==> src/rtl/alu_issue_queue_if.sv <==
// Request, ALU and result channels of alu_issue_queue.
// ALU_ISSUE_ZERO_FLAG_EN adds the res_zero result flag.
interface alu_issue_queue_if #(
    parameter int DEPTH = 4,
    parameter int DW    = 4,
    parameter int OPW   = 4
);
    localparam int CW = $clog2(DEPTH) + 1;

    logic           in_valid;
    logic           in_ready;
    logic [DW-1:0]  in_a;
    logic [DW-1:0]  in_b;
    logic [OPW-1:0] in_op;

    logic [DW-1:0]  alu_a;
    logic [DW-1:0]  alu_b;
    logic [OPW-1:0] alu_op_sel;
    logic [DW-1:0]  alu_y;
    logic           alu_carry;

    logic           res_valid;
    logic           res_ready;
    logic [DW-1:0]  res_y;
    logic           res_carry;
    logic [OPW-1:0] res_op;
`ifdef ALU_ISSUE_ZERO_FLAG_EN
    logic           res_zero;
`endif
    logic [CW-1:0]  count;

    // Environment side: producer, combinational ALU and result consumer.
    modport master (
        output in_valid, in_a, in_b, in_op, alu_y, alu_carry, res_ready,
        input  in_ready, alu_a, alu_b, alu_op_sel, res_valid, res_y, res_carry, res_op,
`ifdef ALU_ISSUE_ZERO_FLAG_EN
        input  res_zero,
`endif
        input  count
    );

    modport slave (
        input  in_valid, in_a, in_b, in_op, alu_y, alu_carry, res_ready,
        output in_ready, alu_a, alu_b, alu_op_sel, res_valid, res_y, res_carry, res_op,
`ifdef ALU_ISSUE_ZERO_FLAG_EN
        output res_zero,
`endif
        output count
    );
endinterface

==> src/rtl/alu_issue_queue.sv <==
// Issue queue for ALU_4bit: FIFO of {A,B,OP}, head drives the ALU, result captured
// into a valid/ready slot. ALU_ISSUE_ZERO_FLAG_EN adds a captured res_zero flag.
module alu_issue_queue #(
    parameter int DEPTH = 4,
    parameter int DW    = 4,
    parameter int OPW   = 4
) (
    input  logic              clk,
    input  logic              rst_n,
    alu_issue_queue_if.slave  bus
);
    localparam int AW = $clog2(DEPTH);
    localparam int CW = AW + 1;

    typedef struct packed {
        logic [DW-1:0]  a;
        logic [DW-1:0]  b;
        logic [OPW-1:0] op;
    } entry_t;

    typedef enum logic [1:0] {
        MODE_EMPTY,
        MODE_RUN,
        MODE_STALL
    } mode_e;

    entry_t         r_mem [DEPTH];
    logic [AW-1:0]  r_wr_ptr;
    logic [AW-1:0]  r_rd_ptr;
    logic [CW-1:0]  r_count;
    logic           r_res_valid;
    logic [DW-1:0]  r_res_y;
    logic           r_res_carry;
    logic [OPW-1:0] r_res_op;
`ifdef ALU_ISSUE_ZERO_FLAG_EN
    logic           r_res_zero;
`endif

    mode_e  w_mode;
    entry_t w_head;
    logic   w_in_ready;
    logic   w_push;
    logic   w_pop;

    // in_ready depends on the occupancy register alone, so a same-cycle pop
    // never reopens a full queue.
    assign w_in_ready = (r_count != CW'(DEPTH));
    assign w_push     = bus.in_valid && w_in_ready;
    assign w_pop      = (w_mode == MODE_RUN);
    assign w_head     = r_mem[r_rd_ptr];

    // NOTE: every variable assigned in always_comb gets a default first, so no
    // path through the block leaves it unassigned and no latch is inferred.
    always_comb begin
        w_mode = MODE_EMPTY;
        if (r_res_valid && !bus.res_ready) begin
            w_mode = MODE_STALL;
        end else if (r_count != '0) begin
            w_mode = MODE_RUN;
        end
    end

    // The ALU sees zeros while the queue is empty.
    always_comb begin
        bus.alu_a      = '0;
        bus.alu_b      = '0;
        bus.alu_op_sel = '0;
        if (r_count != '0) begin
            bus.alu_a      = w_head.a;
            bus.alu_b      = w_head.b;
            bus.alu_op_sel = w_head.op;
        end
    end

    // NOTE: the entry storage has no reset; the pointers and count define which
    // slots are live, so stale contents are never observed.
    always_ff @(posedge clk) begin
        if (w_push) begin
            r_mem[r_wr_ptr] <= '{a: bus.in_a, b: bus.in_b, op: bus.in_op};
        end
    end

    // NOTE: sequential state uses non-blocking assignments so every register
    // samples pre-edge values regardless of statement order.
    always_ff @(posedge clk) begin
        if (!rst_n) begin
            r_wr_ptr    <= '0;
            r_rd_ptr    <= '0;
            r_count     <= '0;
            r_res_valid <= 1'b0;
            r_res_y     <= '0;
            r_res_carry <= 1'b0;
            r_res_op    <= '0;
`ifdef ALU_ISSUE_ZERO_FLAG_EN
            r_res_zero  <= 1'b0;
`endif
        end else begin
            if (w_push) begin
                r_wr_ptr <= r_wr_ptr + AW'(1);
            end
            if (w_pop) begin
                r_rd_ptr <= r_rd_ptr + AW'(1);
            end

            case ({w_push, w_pop})
                2'b10:   r_count <= r_count + CW'(1);
                2'b01:   r_count <= r_count - CW'(1);
                default: r_count <= r_count;
            endcase

            case (w_mode)
                MODE_RUN: begin
                    r_res_valid <= 1'b1;
                    r_res_y     <= bus.alu_y;
                    r_res_carry <= bus.alu_carry;
                    r_res_op    <= w_head.op;
`ifdef ALU_ISSUE_ZERO_FLAG_EN
                    r_res_zero  <= (bus.alu_y == '0);
`endif
                end
                MODE_EMPTY: begin
                    if (bus.res_ready) begin
                        r_res_valid <= 1'b0;
                    end
                end
                default: begin
                end
            endcase
        end
    end

    assign bus.in_ready  = w_in_ready;
    assign bus.count     = r_count;
    assign bus.res_valid = r_res_valid;
    assign bus.res_y     = r_res_y;
    assign bus.res_carry = r_res_carry;
    assign bus.res_op    = r_res_op;
`ifdef ALU_ISSUE_ZERO_FLAG_EN
    assign bus.res_zero  = r_res_zero;
`endif

endmodule
==> src/flat_wrapper.sv <==
// flat-port wrapper written by rule: the top's interface ports become plain ports
module alu_issue_queue_flat 
#(
    parameter int DEPTH = 4,
    parameter int DW    = 4,
    parameter int OPW   = 4
)
  (clk, rst_n, bus_in_valid, bus_in_a, bus_in_b, bus_in_op, bus_alu_y, bus_alu_carry, bus_res_ready, bus_in_ready, bus_alu_a, bus_alu_b, bus_alu_op_sel, bus_res_valid, bus_res_y, bus_res_carry, bus_res_op, bus_count);
  alu_issue_queue_if #(.DEPTH(DEPTH), .DW(DW), .OPW(OPW)) bus_i ();
  input  logic clk;
  input  logic rst_n;
  input wire logic [$bits(bus_i.in_valid)-1:0] bus_in_valid;
  input wire logic [$bits(bus_i.in_a)-1:0] bus_in_a;
  input wire logic [$bits(bus_i.in_b)-1:0] bus_in_b;
  input wire logic [$bits(bus_i.in_op)-1:0] bus_in_op;
  input wire logic [$bits(bus_i.alu_y)-1:0] bus_alu_y;
  input wire logic [$bits(bus_i.alu_carry)-1:0] bus_alu_carry;
  input wire logic [$bits(bus_i.res_ready)-1:0] bus_res_ready;
  output wire logic [$bits(bus_i.in_ready)-1:0] bus_in_ready;
  output wire logic [$bits(bus_i.alu_a)-1:0] bus_alu_a;
  output wire logic [$bits(bus_i.alu_b)-1:0] bus_alu_b;
  output wire logic [$bits(bus_i.alu_op_sel)-1:0] bus_alu_op_sel;
  output wire logic [$bits(bus_i.res_valid)-1:0] bus_res_valid;
  output wire logic [$bits(bus_i.res_y)-1:0] bus_res_y;
  output wire logic [$bits(bus_i.res_carry)-1:0] bus_res_carry;
  output wire logic [$bits(bus_i.res_op)-1:0] bus_res_op;
  output wire logic [$bits(bus_i.count)-1:0] bus_count;
  assign bus_i.in_valid = bus_in_valid;
  assign bus_i.in_a = bus_in_a;
  assign bus_i.in_b = bus_in_b;
  assign bus_i.in_op = bus_in_op;
  assign bus_i.alu_y = bus_alu_y;
  assign bus_i.alu_carry = bus_alu_carry;
  assign bus_i.res_ready = bus_res_ready;
  assign bus_in_ready = bus_i.in_ready;
  assign bus_alu_a = bus_i.alu_a;
  assign bus_alu_b = bus_i.alu_b;
  assign bus_alu_op_sel = bus_i.alu_op_sel;
  assign bus_res_valid = bus_i.res_valid;
  assign bus_res_y = bus_i.res_y;
  assign bus_res_carry = bus_i.res_carry;
  assign bus_res_op = bus_i.res_op;
  assign bus_count = bus_i.count;
  alu_issue_queue #(.DEPTH(DEPTH), .DW(DW), .OPW(OPW)) u_core (.clk(clk), .rst_n(rst_n), .bus(bus_i));
endmodule
==> config.mk <==
export PLATFORM = ihp-sg13g2
export DESIGN_NAME = alu_issue_queue_flat
export DESIGN_NICKNAME = d
export VERILOG_FILES = /design/src/rtl/alu_issue_queue_if.sv /design/src/rtl/alu_issue_queue.sv /design/src/flat_wrapper.sv
export SDC_FILE = /design/constraint.sdc
export NUM_CORES = 1
export LEC_CHECK = 0
export ABC_AREA = 1
export BUFFER_PORTS_ARGS = -buffer_cell sg13g2_buf_2
export CORE_ASPECT_RATIO = 1.75
export CORE_MARGIN = 20
export CORE_UTILIZATION = 55
export CTS_BUF_LIST = sg13g2_buf_8
export CTS_CLUSTER_DIAMETER = 80
export DETAILED_ROUTE_END_ITERATION = 6
export PLACE_DENSITY = 0.83
export SETUP_SLACK_MARGIN = 0.2
export SYNTH_ARGS = -nofsm -noshare
export SYNTH_HDL_FRONTEND = slang
export SYNTH_SLANG_ARGS = --single-unit
==> constraint.sdc <==
create_clock -name clk -period 1.39 [get_ports clk]
set_clock_uncertainty 0.2 [all_clocks]
set_input_delay 0.139 -clock clk [delete_from_list [all_inputs] [get_ports clk]]
set_output_delay 0.139 -clock clk [all_outputs]
set_load 0.01 [all_outputs]
==> ihp-sg13g2_excerpts/config.mk <==
# Excerpt of ihp-sg13g2/config.mk
# A value set with ?= is a default, which the design's own settings replace.
export DONT_USE_CELLS += \
sg13g2_lgcp_1 \
sg13g2_sighold \
sg13g2_slgcp_1 \
sg13g2_dfrbp_2
export MIN_ROUTING_LAYER    ?= Metal2
export MAX_ROUTING_LAYER    ?= Metal5
==> ihp-sg13g2_excerpts/tech.lef <==
# Excerpt of ihp-sg13g2/lef/sg13g2_tech.lef
LAYER Metal2
  TYPE ROUTING ;
  DIRECTION VERTICAL ;
  PITCH 0.48 ;
  WIDTH 0.20 ;
END Metal2
LAYER Metal3
  TYPE ROUTING ;
  DIRECTION HORIZONTAL ;
  PITCH 0.42 ;
  WIDTH 0.20 ;
END Metal3
LAYER Metal4
  TYPE ROUTING ;
  DIRECTION VERTICAL ;
  PITCH 0.48 ;
  WIDTH 0.20 ;
END Metal4
LAYER Metal5
  TYPE ROUTING ;
  DIRECTION HORIZONTAL ;
  PITCH 0.42 ;
  WIDTH 0.20 ;
END Metal5
# Excerpt of ihp-sg13g2/lef/sg13g2_stdcell.lef
SITE CoreSite
  CLASS CORE ;
  SIZE 0.48 BY 3.78 ;
END CoreSite
==> ihp-sg13g2_excerpts/setRC.tcl <==
# Excerpt of ihp-sg13g2/setRC.tcl
# Resistance in kohm and capacitance in pF, per um of wire. Final timing uses extracted values instead.
set_layer_rc -layer Metal2 -resistance 2.53519E-03 -capacitance 1.69121E-04
set_layer_rc -layer Metal3 -resistance 1.54329E-03 -capacitance 1.82832E-04
set_layer_rc -layer Metal4 -resistance 6.31424E-04 -capacitance 1.66454E-04
set_layer_rc -layer Metal5 -resistance 6.84051E-04 -capacitance 8.57431E-05
set_wire_rc -signal -resistance 2.07259E-03 -capacitance 1.73072E-04
set_wire_rc -clock -resistance 2.48603E-03 -capacitance 1.44812E-04
==> ihp-sg13g2_excerpts/cells.lib <==
/* Parts of the Liberty data used for synthesis and timing (excerpt, values as in the source). It
   holds, for a selection of cell families, the type with the most total area after synthesis. Some
   cells of the worst setup path after synthesis are included. Delay tables are given for some arcs
   of that path, cut to the rows and columns near its slews and loads. Everything else is left out.
   */
/* ihp-sg13g2/lib/sg13g2_stdcell_typ_1p20V_25C.lib */
library (sg13g2_stdcell_typ_1p20V_25C) {
  delay_model : table_lookup;
  capacitive_load_unit (1,pf);
  leakage_power_unit : "1pW";
  time_unit : "1ns";
  voltage_unit : "1V";
  nom_temperature : 25;
  nom_voltage : 1.2;
  operating_conditions (sg13g2_stdcell_typ_1p20V_25C) {
    process : 1;
    temperature : 25;
    voltage : 1.2;
  }
  lu_table_template (TIMING_DELAY_7x7ds1) {
    variable_1 : input_net_transition;
    variable_2 : total_output_net_capacitance;
  }
  cell (sg13g2_a21oi_1) {
    area : 9.072;
    cell_leakage_power : 114.477;
    pin (Y) {
      direction : "output";
      function : "!((A1*A2)+B1)";
    }
    pin (A1) {
      direction : "input";
      capacitance : 0.00301392;
    }
    pin (A2) {
      direction : "input";
      capacitance : 0.00304949;
    }
    pin (B1) {
      direction : "input";
      capacitance : 0.00287829;
    }
  }
  cell (sg13g2_buf_8) {
    area : 23.5872;
    pin (X) {
      direction : "output";
      function : "A";
      timing () {
        related_pin : "A";
        timing_sense : positive_unate;
        timing_type : combinational;
        cell_fall (TIMING_DELAY_7x7ds1) {
          index_1 ("0.0966, 0.174");
          index_2 ("0.001, 0.1872");
          values ( \
            "0.100198, 0.166951", \
            "0.124937, 0.193854" \
          );
        }
      }
    }
    pin (A) {
      direction : "input";
      capacitance : 0.00856578;
    }
  }
  cell (sg13g2_dfrbpq_1) {
    area : 48.9888;
    cell_leakage_power : 510.516;
    pin (Q) {
      direction : "output";
      function : "IQ";
      timing () {
        related_pin : "CLK";
        timing_sense : non_unate;
        timing_type : rising_edge;
        cell_rise (TIMING_DELAY_7x7ds1) {
          index_1 ("0.0186, 0.0966");
          index_2 ("0.001, 0.0234, 0.039");
          values ( \
            "0.156312, 0.221556, 0.264872", \
            "0.193883, 0.259702, 0.303134" \
          );
        }
      }
    }
    pin (CLK) {
      direction : "input";
      capacitance : 0.00276968;
    }
    pin (D) {
      direction : "input";
      capacitance : 0.00141962;
    }
    pin (RESET_B) {
      direction : "input";
      capacitance : 0.00508666;
    }
    ff (IQ,IQN) {
      clear : "RESET_B'";
      clocked_on : "CLK";
      next_state : "D";
    }
  }
  cell (sg13g2_inv_1) {
    area : 5.4432;
    cell_leakage_power : 63.0032;
    pin (Y) {
      direction : "output";
      function : "!(A)";
    }
    pin (A) {
      direction : "input";
      capacitance : 0.00286745;
    }
  }
  cell (sg13g2_nand2_1) {
    area : 7.2576;
    cell_leakage_power : 81.2456;
    pin (Y) {
      direction : "output";
      function : "!(A*B)";
    }
    pin (A) {
      direction : "input";
      capacitance : 0.00288593;
    }
    pin (B) {
      direction : "input";
      capacitance : 0.00297812;
    }
  }
  cell (sg13g2_nand2_2) {
    area : 10.8864;
    pin (Y) {
      direction : "output";
      function : "!(A*B)";
      timing () {
        related_pin : "A";
        timing_sense : negative_unate;
        timing_type : combinational;
        cell_rise (TIMING_DELAY_7x7ds1) {
          index_1 ("0.0186, 0.0966");
          index_2 ("0.001, 0.0468");
          values ( \
            "0.0204448, 0.0866931", \
            "0.0389719, 0.129352" \
          );
        }
        cell_fall (TIMING_DELAY_7x7ds1) {
          index_1 ("0.0186, 0.0966");
          index_2 ("0.001, 0.0468");
          values ( \
            "0.027759, 0.128487", \
            "0.0486642, 0.169885" \
          );
        }
      }
    }
    pin (A) {
      direction : "input";
      capacitance : 0.00559162;
    }
    pin (B) {
      direction : "input";
      capacitance : 0.00571313;
    }
  }
  cell (sg13g2_nor2_2) {
    area : 10.8864;
    pin (Y) {
      direction : "output";
      function : "!(A+B)";
      timing () {
        related_pin : "A";
        timing_sense : negative_unate;
        timing_type : combinational;
        cell_fall (TIMING_DELAY_7x7ds1) {
          index_1 ("0.0186, 0.0966, 0.174");
          index_2 ("0.001, 0.0234");
          values ( \
            "0.0236448, 0.0508169", \
            "0.0488899, 0.091966", \
            "0.0630889, 0.119788" \
          );
        }
      }
    }
    pin (A) {
      direction : "input";
      capacitance : 0.00580332;
    }
    pin (B) {
      direction : "input";
      capacitance : 0.00560432;
    }
  }
  cell (sg13g2_o21ai_1) {
    area : 9.072;
    cell_leakage_power : 126.64;
    pin (Y) {
      direction : "output";
      function : "!((A1+A2)*B1)";
      timing () {
        related_pin : "A2";
        timing_sense : negative_unate;
        timing_type : combinational;
        cell_rise (TIMING_DELAY_7x7ds1) {
          index_1 ("0.0186, 0.0966");
          index_2 ("0.001, 0.0234, 0.039");
          values ( \
            "0.0584838, 0.216364, 0.323736", \
            "0.0878974, 0.251992, 0.359716" \
          );
        }
      }
    }
    pin (A1) {
      direction : "input";
      capacitance : 0.00337155;
    }
    pin (A2) {
      direction : "input";
      capacitance : 0.0033406;
    }
    pin (B1) {
      direction : "input";
      capacitance : 0.00320963;
    }
  }
}
Use of the excerpt's cells after synthesis
{"lib_cell": "dfrbpq_1", "n": 67, "total_area_um2": 3282.2}
{"lib_cell": "o21ai_1", "n": 75, "total_area_um2": 680.4}
{"lib_cell": "nand2_1", "n": 65, "total_area_um2": 471.7}
{"lib_cell": "a21oi_1", "n": 41, "total_area_um2": 372.0}
{"lib_cell": "inv_1", "n": 45, "total_area_um2": 244.9}
{"lib_cell": "buf_8", "n": 2, "total_area_um2": 47.2}
{"lib_cell": "nand2_2", "n": 4, "total_area_um2": 43.5}
{"lib_cell": "nor2_2", "n": 2, "total_area_um2": 21.8}
{"lib_cell": "types not in the excerpt (12)", "n": 66, "total_area_um2": 602.4}
{"lib_cell": "all cells", "n": 367, "total_area_um2": 5766.2}

Worst setup path after synthesis, arc by arc
No wires, ideal clock.
{"block": "synth_launch", "path_kind": "register to register", "launch_clk_at_ns": 0.0000}
{"lib_cell": "dfrbpq_1", "pins": "CLK->Q", "edge_in_out": "rise->rise", "input_slew_ns": 0.0000, "fanout": 4, "load_cap_pF": 0.0216, "arc_delay_ns": 0.2072, "t_out_ns": 0.2072}
{"lib_cell": "nor2_2", "pins": "A->Y", "edge_in_out": "rise->fall", "input_slew_ns": 0.0962, "fanout": 6, "load_cap_pF": 0.0226, "arc_delay_ns": 0.0902, "t_out_ns": 0.2974}
{"lib_cell": "nand2_2", "pins": "A->Y", "edge_in_out": "fall->rise", "input_slew_ns": 0.0609, "fanout": 2, "load_cap_pF": 0.0157, "arc_delay_ns": 0.0559, "t_out_ns": 0.3533}
{"lib_cell": "nand2_2", "pins": "A->Y", "edge_in_out": "rise->fall", "input_slew_ns": 0.0572, "fanout": 4, "load_cap_pF": 0.0171, "arc_delay_ns": 0.0770, "t_out_ns": 0.4303}
{"lib_cell": "nor2_2", "pins": "B->Y", "edge_in_out": "fall->rise", "input_slew_ns": 0.0676, "fanout": 3, "load_cap_pF": 0.0144, "arc_delay_ns": 0.0898, "t_out_ns": 0.5200}
{"lib_cell": "nand2_2", "pins": "A->Y", "edge_in_out": "rise->fall", "input_slew_ns": 0.0832, "fanout": 7, "load_cap_pF": 0.0311, "arc_delay_ns": 0.1224, "t_out_ns": 0.6424}
{"lib_cell": "buf_8", "pins": "A->X", "edge_in_out": "fall->fall", "input_slew_ns": 0.1088, "fanout": 10, "load_cap_pF": 0.0314, "arc_delay_ns": 0.1150, "t_out_ns": 0.7575}
{"lib_cell": "o21ai_1", "pins": "A2->Y", "edge_in_out": "fall->rise", "input_slew_ns": 0.0303, "fanout": 1, "load_cap_pF": 0.0014, "arc_delay_ns": 0.0658, "t_out_ns": 0.8233}
{"block": "synth_capture", "t_arrival_ns": 0.8233, "required_time_ns": 1.0635, "slack_ns": 0.2403}

==> impl_results.md <==
* Peak supply drop at approximately 0.0077 V
* Pins over their slew limit at 0
* Max-fanout violation count at 1
* Avg WL per Cell at 24.9 um
* Mapped Avg Cell Area at roughly 16 um2
* Register clock-pin slew on the reported worst setup and hold paths at roughly 0.03 ns
* Cts bufs inserted at 17
* Gpl congestion at between 0.4 and 0.5
* Status: complete, but fails checks
* Gr usage total at 8.38%
* Pwr Density at roughly 900 mW/mm2
* CTS sink cnt at 67
* Metal4 Wirelength at about 1.6 mm
* H-tree Lvls at 4
* Leakage at 192 nW
* RSZ-0062 raised after global routing: true
* CP required at ~1.1 ns
* Routed Metal2 length at slightly below 8 mm
* Fin. Hold Viols at 1
* N_taps at 0
* Core Rows at 35
* Synthesis Warnings at 1
* First-pass GRT wire length at ~19 mm
* HPWL Detailed at around 8.1 mm
* Wirelength, routed at roughly 14 mm
* Synth top area share at a little under three fifths
* Metal3 Wirelength at 4.86 mm
* Vias in the first global route at between 2,000 and 3,000
* Startpoint Class: register
* Hold-fix buffers at CTS at 18
* Yosys top cell by area: dfrbpq_1
* Critical path's largest stage delay at ~0.25 ns
* Class of the worst hold path: in2reg
* Syn Std Cell Area at 0.00577 mm2
* Critical-path cell list: buf_1, a21oi_1, o21ai_1, nand2_1, nor2_1, buf_2
* Worst-Skew Late Latency at 0.23 ns
* CP Max Fanout at 6
* Area growth syn-to-layout at 48.0%
* Worst-Margin Slew at about 0.17 ns
* Initial drt markers at roughly 320
* Main synth FF type: dfrbpq_1
* Die Width at about 120 um
* Initial antenna violation count at 0
* Period utilization at between 90% and 100%
* Setup violators final at 0
* CTS tree: done
* Setup TNS at 0 ns
* Chip height at 175 um
* Minimum clock period at 1.38 ns
* Routed Antenna Nets at 0
* Cell with the most instances after synthesis: o21ai_1
* Vias at between 3,000 and 4,000
* CTS root buf: buf_8
* Worst EP arrival at approximately 1.0 ns
* Normalized max-slew margin at between 90% and 100%
* Crit Path Category: reg2out
* Largest net degree at the start of global routing at 17
* Final Net Count at just under 600
* Post-Synthesis Cells at between 300 and 400
* # IOs at 47
* Worst setup EP type: output pin
* Top Layer Used: Metal4
* Max clock buf depth at 2
* Max-cap violations at 0
* Failing checks: hold timing, fanout limit
* Synth unique cells at 20
* Largest cells by area after synthesis: dfrbpq_1 57%, o21ai_1 12%, nand2_1 8.2%, a21oi_1 6.5%, inv_1 4.2%
* Yosys reg bits at 67
* Drt first pass iters at 4
* Core Area at approximately 0.010 mm2
* Top post-synthesis cells by count: 75 x o21ai_1, 67 x dfrbpq_1, 65 x nand2_1, 45 x inv_1, 41 x a21oi_1
* Antenna Cells at 0
* Sequential-to-total area share from yosys stat at a little under three fifths
* Die area at ~0.02 mm2
* GRT overflow at 0
* Vias/cell at 5.68
* Starting Density at 56.7%
* FMAX at 0.727 GHz
* Share of layout cells above drive strength 1 at ~28%
* Hold slack at -0.0117 ns
* DRC Markers at 0
* Critical-path cell with the highest stage delay: dfrbpq_2
* Port bufs at 46
==> registers in the layout, indices dropped and copies added (netlist names), named ones only <==
name                  count
u_core.bus.count          3
u_core.r_rd_ptr           2
u_core.bus.res_op         4
u_core.bus.res_valid      1
u_core.r_wr_ptr           2
u_core.r_mem             48
u_core.bus.res_y          4
u_core.bus.res_carry      1
==> area by class of cell <==
| type | instances | area (um2) |
|---|---|---|
| timing repair buffer | 129 | 1830 |
| multi-input combinational | 233 | 2190 |
| fill | 309 | 1630 |
| sequential | 67 | 3290 |
| tie | 67 | 486 |
| clock buffer | 17 | 401 |
| inverter | 45 | 261 |
| clock inverter | 13 | 70.8 |
==> worst max-delay path: cells and delay by family, from the launching register on <==
family                 cells  cell delay [ns]
AND/OR/NAND/NOR            2             0.15
flip-flops                 1             0.25
AO/OA/AOI/OAI              2             0.19
buffers and inverters      2             0.20
==> repair_timing <==
item | in CTS | in global routing
pin swaps | 17 | 17
resized for setup | 53 | 71
setup buffers | 24 | 10
endpoints found under the hold margin | 58 | 1
endpoints found under the setup margin | 68 | 74
==> cell usage in the layout (no fill, tap or decap), types with 2 or more instances in the layout <==
master / instances
buf_16: 6
a21oi_2: 15
nand2_2: 31
nor2_2: 5
a21oi_1: 27
nand2b_1: 17
o21ai_1: 75
nand3_1: 12
nor3_1: 2
dfrbpq_1: 62
nand2_1: 38
dfrbpq_2: 5
buf_1: 25
inv_1: 55
tiehi: 67
buf_8: 40
nor2_1: 8
inv_4: 3
dlygate4sd3_1: 18
buf_4: 5
buf_2: 52
==> stage by stage <==
step                area, um2  setup WS (ns)  power [W]  utilization, %  std cells
finish                   8530         0.0144    0.00765            84.0        571
global route             8530        -0.0494    0.00799            84.0        571
CTS                      7940         0.0781    0.00719            78.2        561
detailed placement       6710         0.0314    0.00535            66.0        489
global placement         6710         0.0926    0.00529            66.0        489
floorplan                6250          0.240    0.00469               -        433
==> kinds of logic after synthesis <==
group,synth area share (%)
xor+xnor,0.252
other cells,0.126
compound gates,18.5
buf+inv,8.24
flops,56.9
simple gates,16.0
==> per-layer routing <==
layer,vias to the layer above,GRT usage (%)
Metal5,-,0
Metal1,1578,-
Metal4,0,0.829
Metal3,198,10.6
Metal2,1469,23.9
==> where the power goes <==
group	internal [W]	switching (W)
Clock	0.000917	0.000590
Sequential	0.00344	0.000290
Combinational	0.00110	0.00131
Total	0.00546	0.00219
==> path summary, 6_finish.rpt <==
check	startpoint	depth (start not counted)	end	slack, ns
setup / recovery	register	6	bus_alu_op_sel[0]	0.01
hold / removal	bus_res_ready	4	u_core.bus.res_valid	-0.01
setup reg to reg	u_core.bus.count[0]	9	u_core.r_mem[1][1]	0.02
hold reg to reg	u_core.r_mem[0][8]	2	u_core.r_mem[0][8]	0.09
Note: power is estimated with default switching activity, not from simulation.
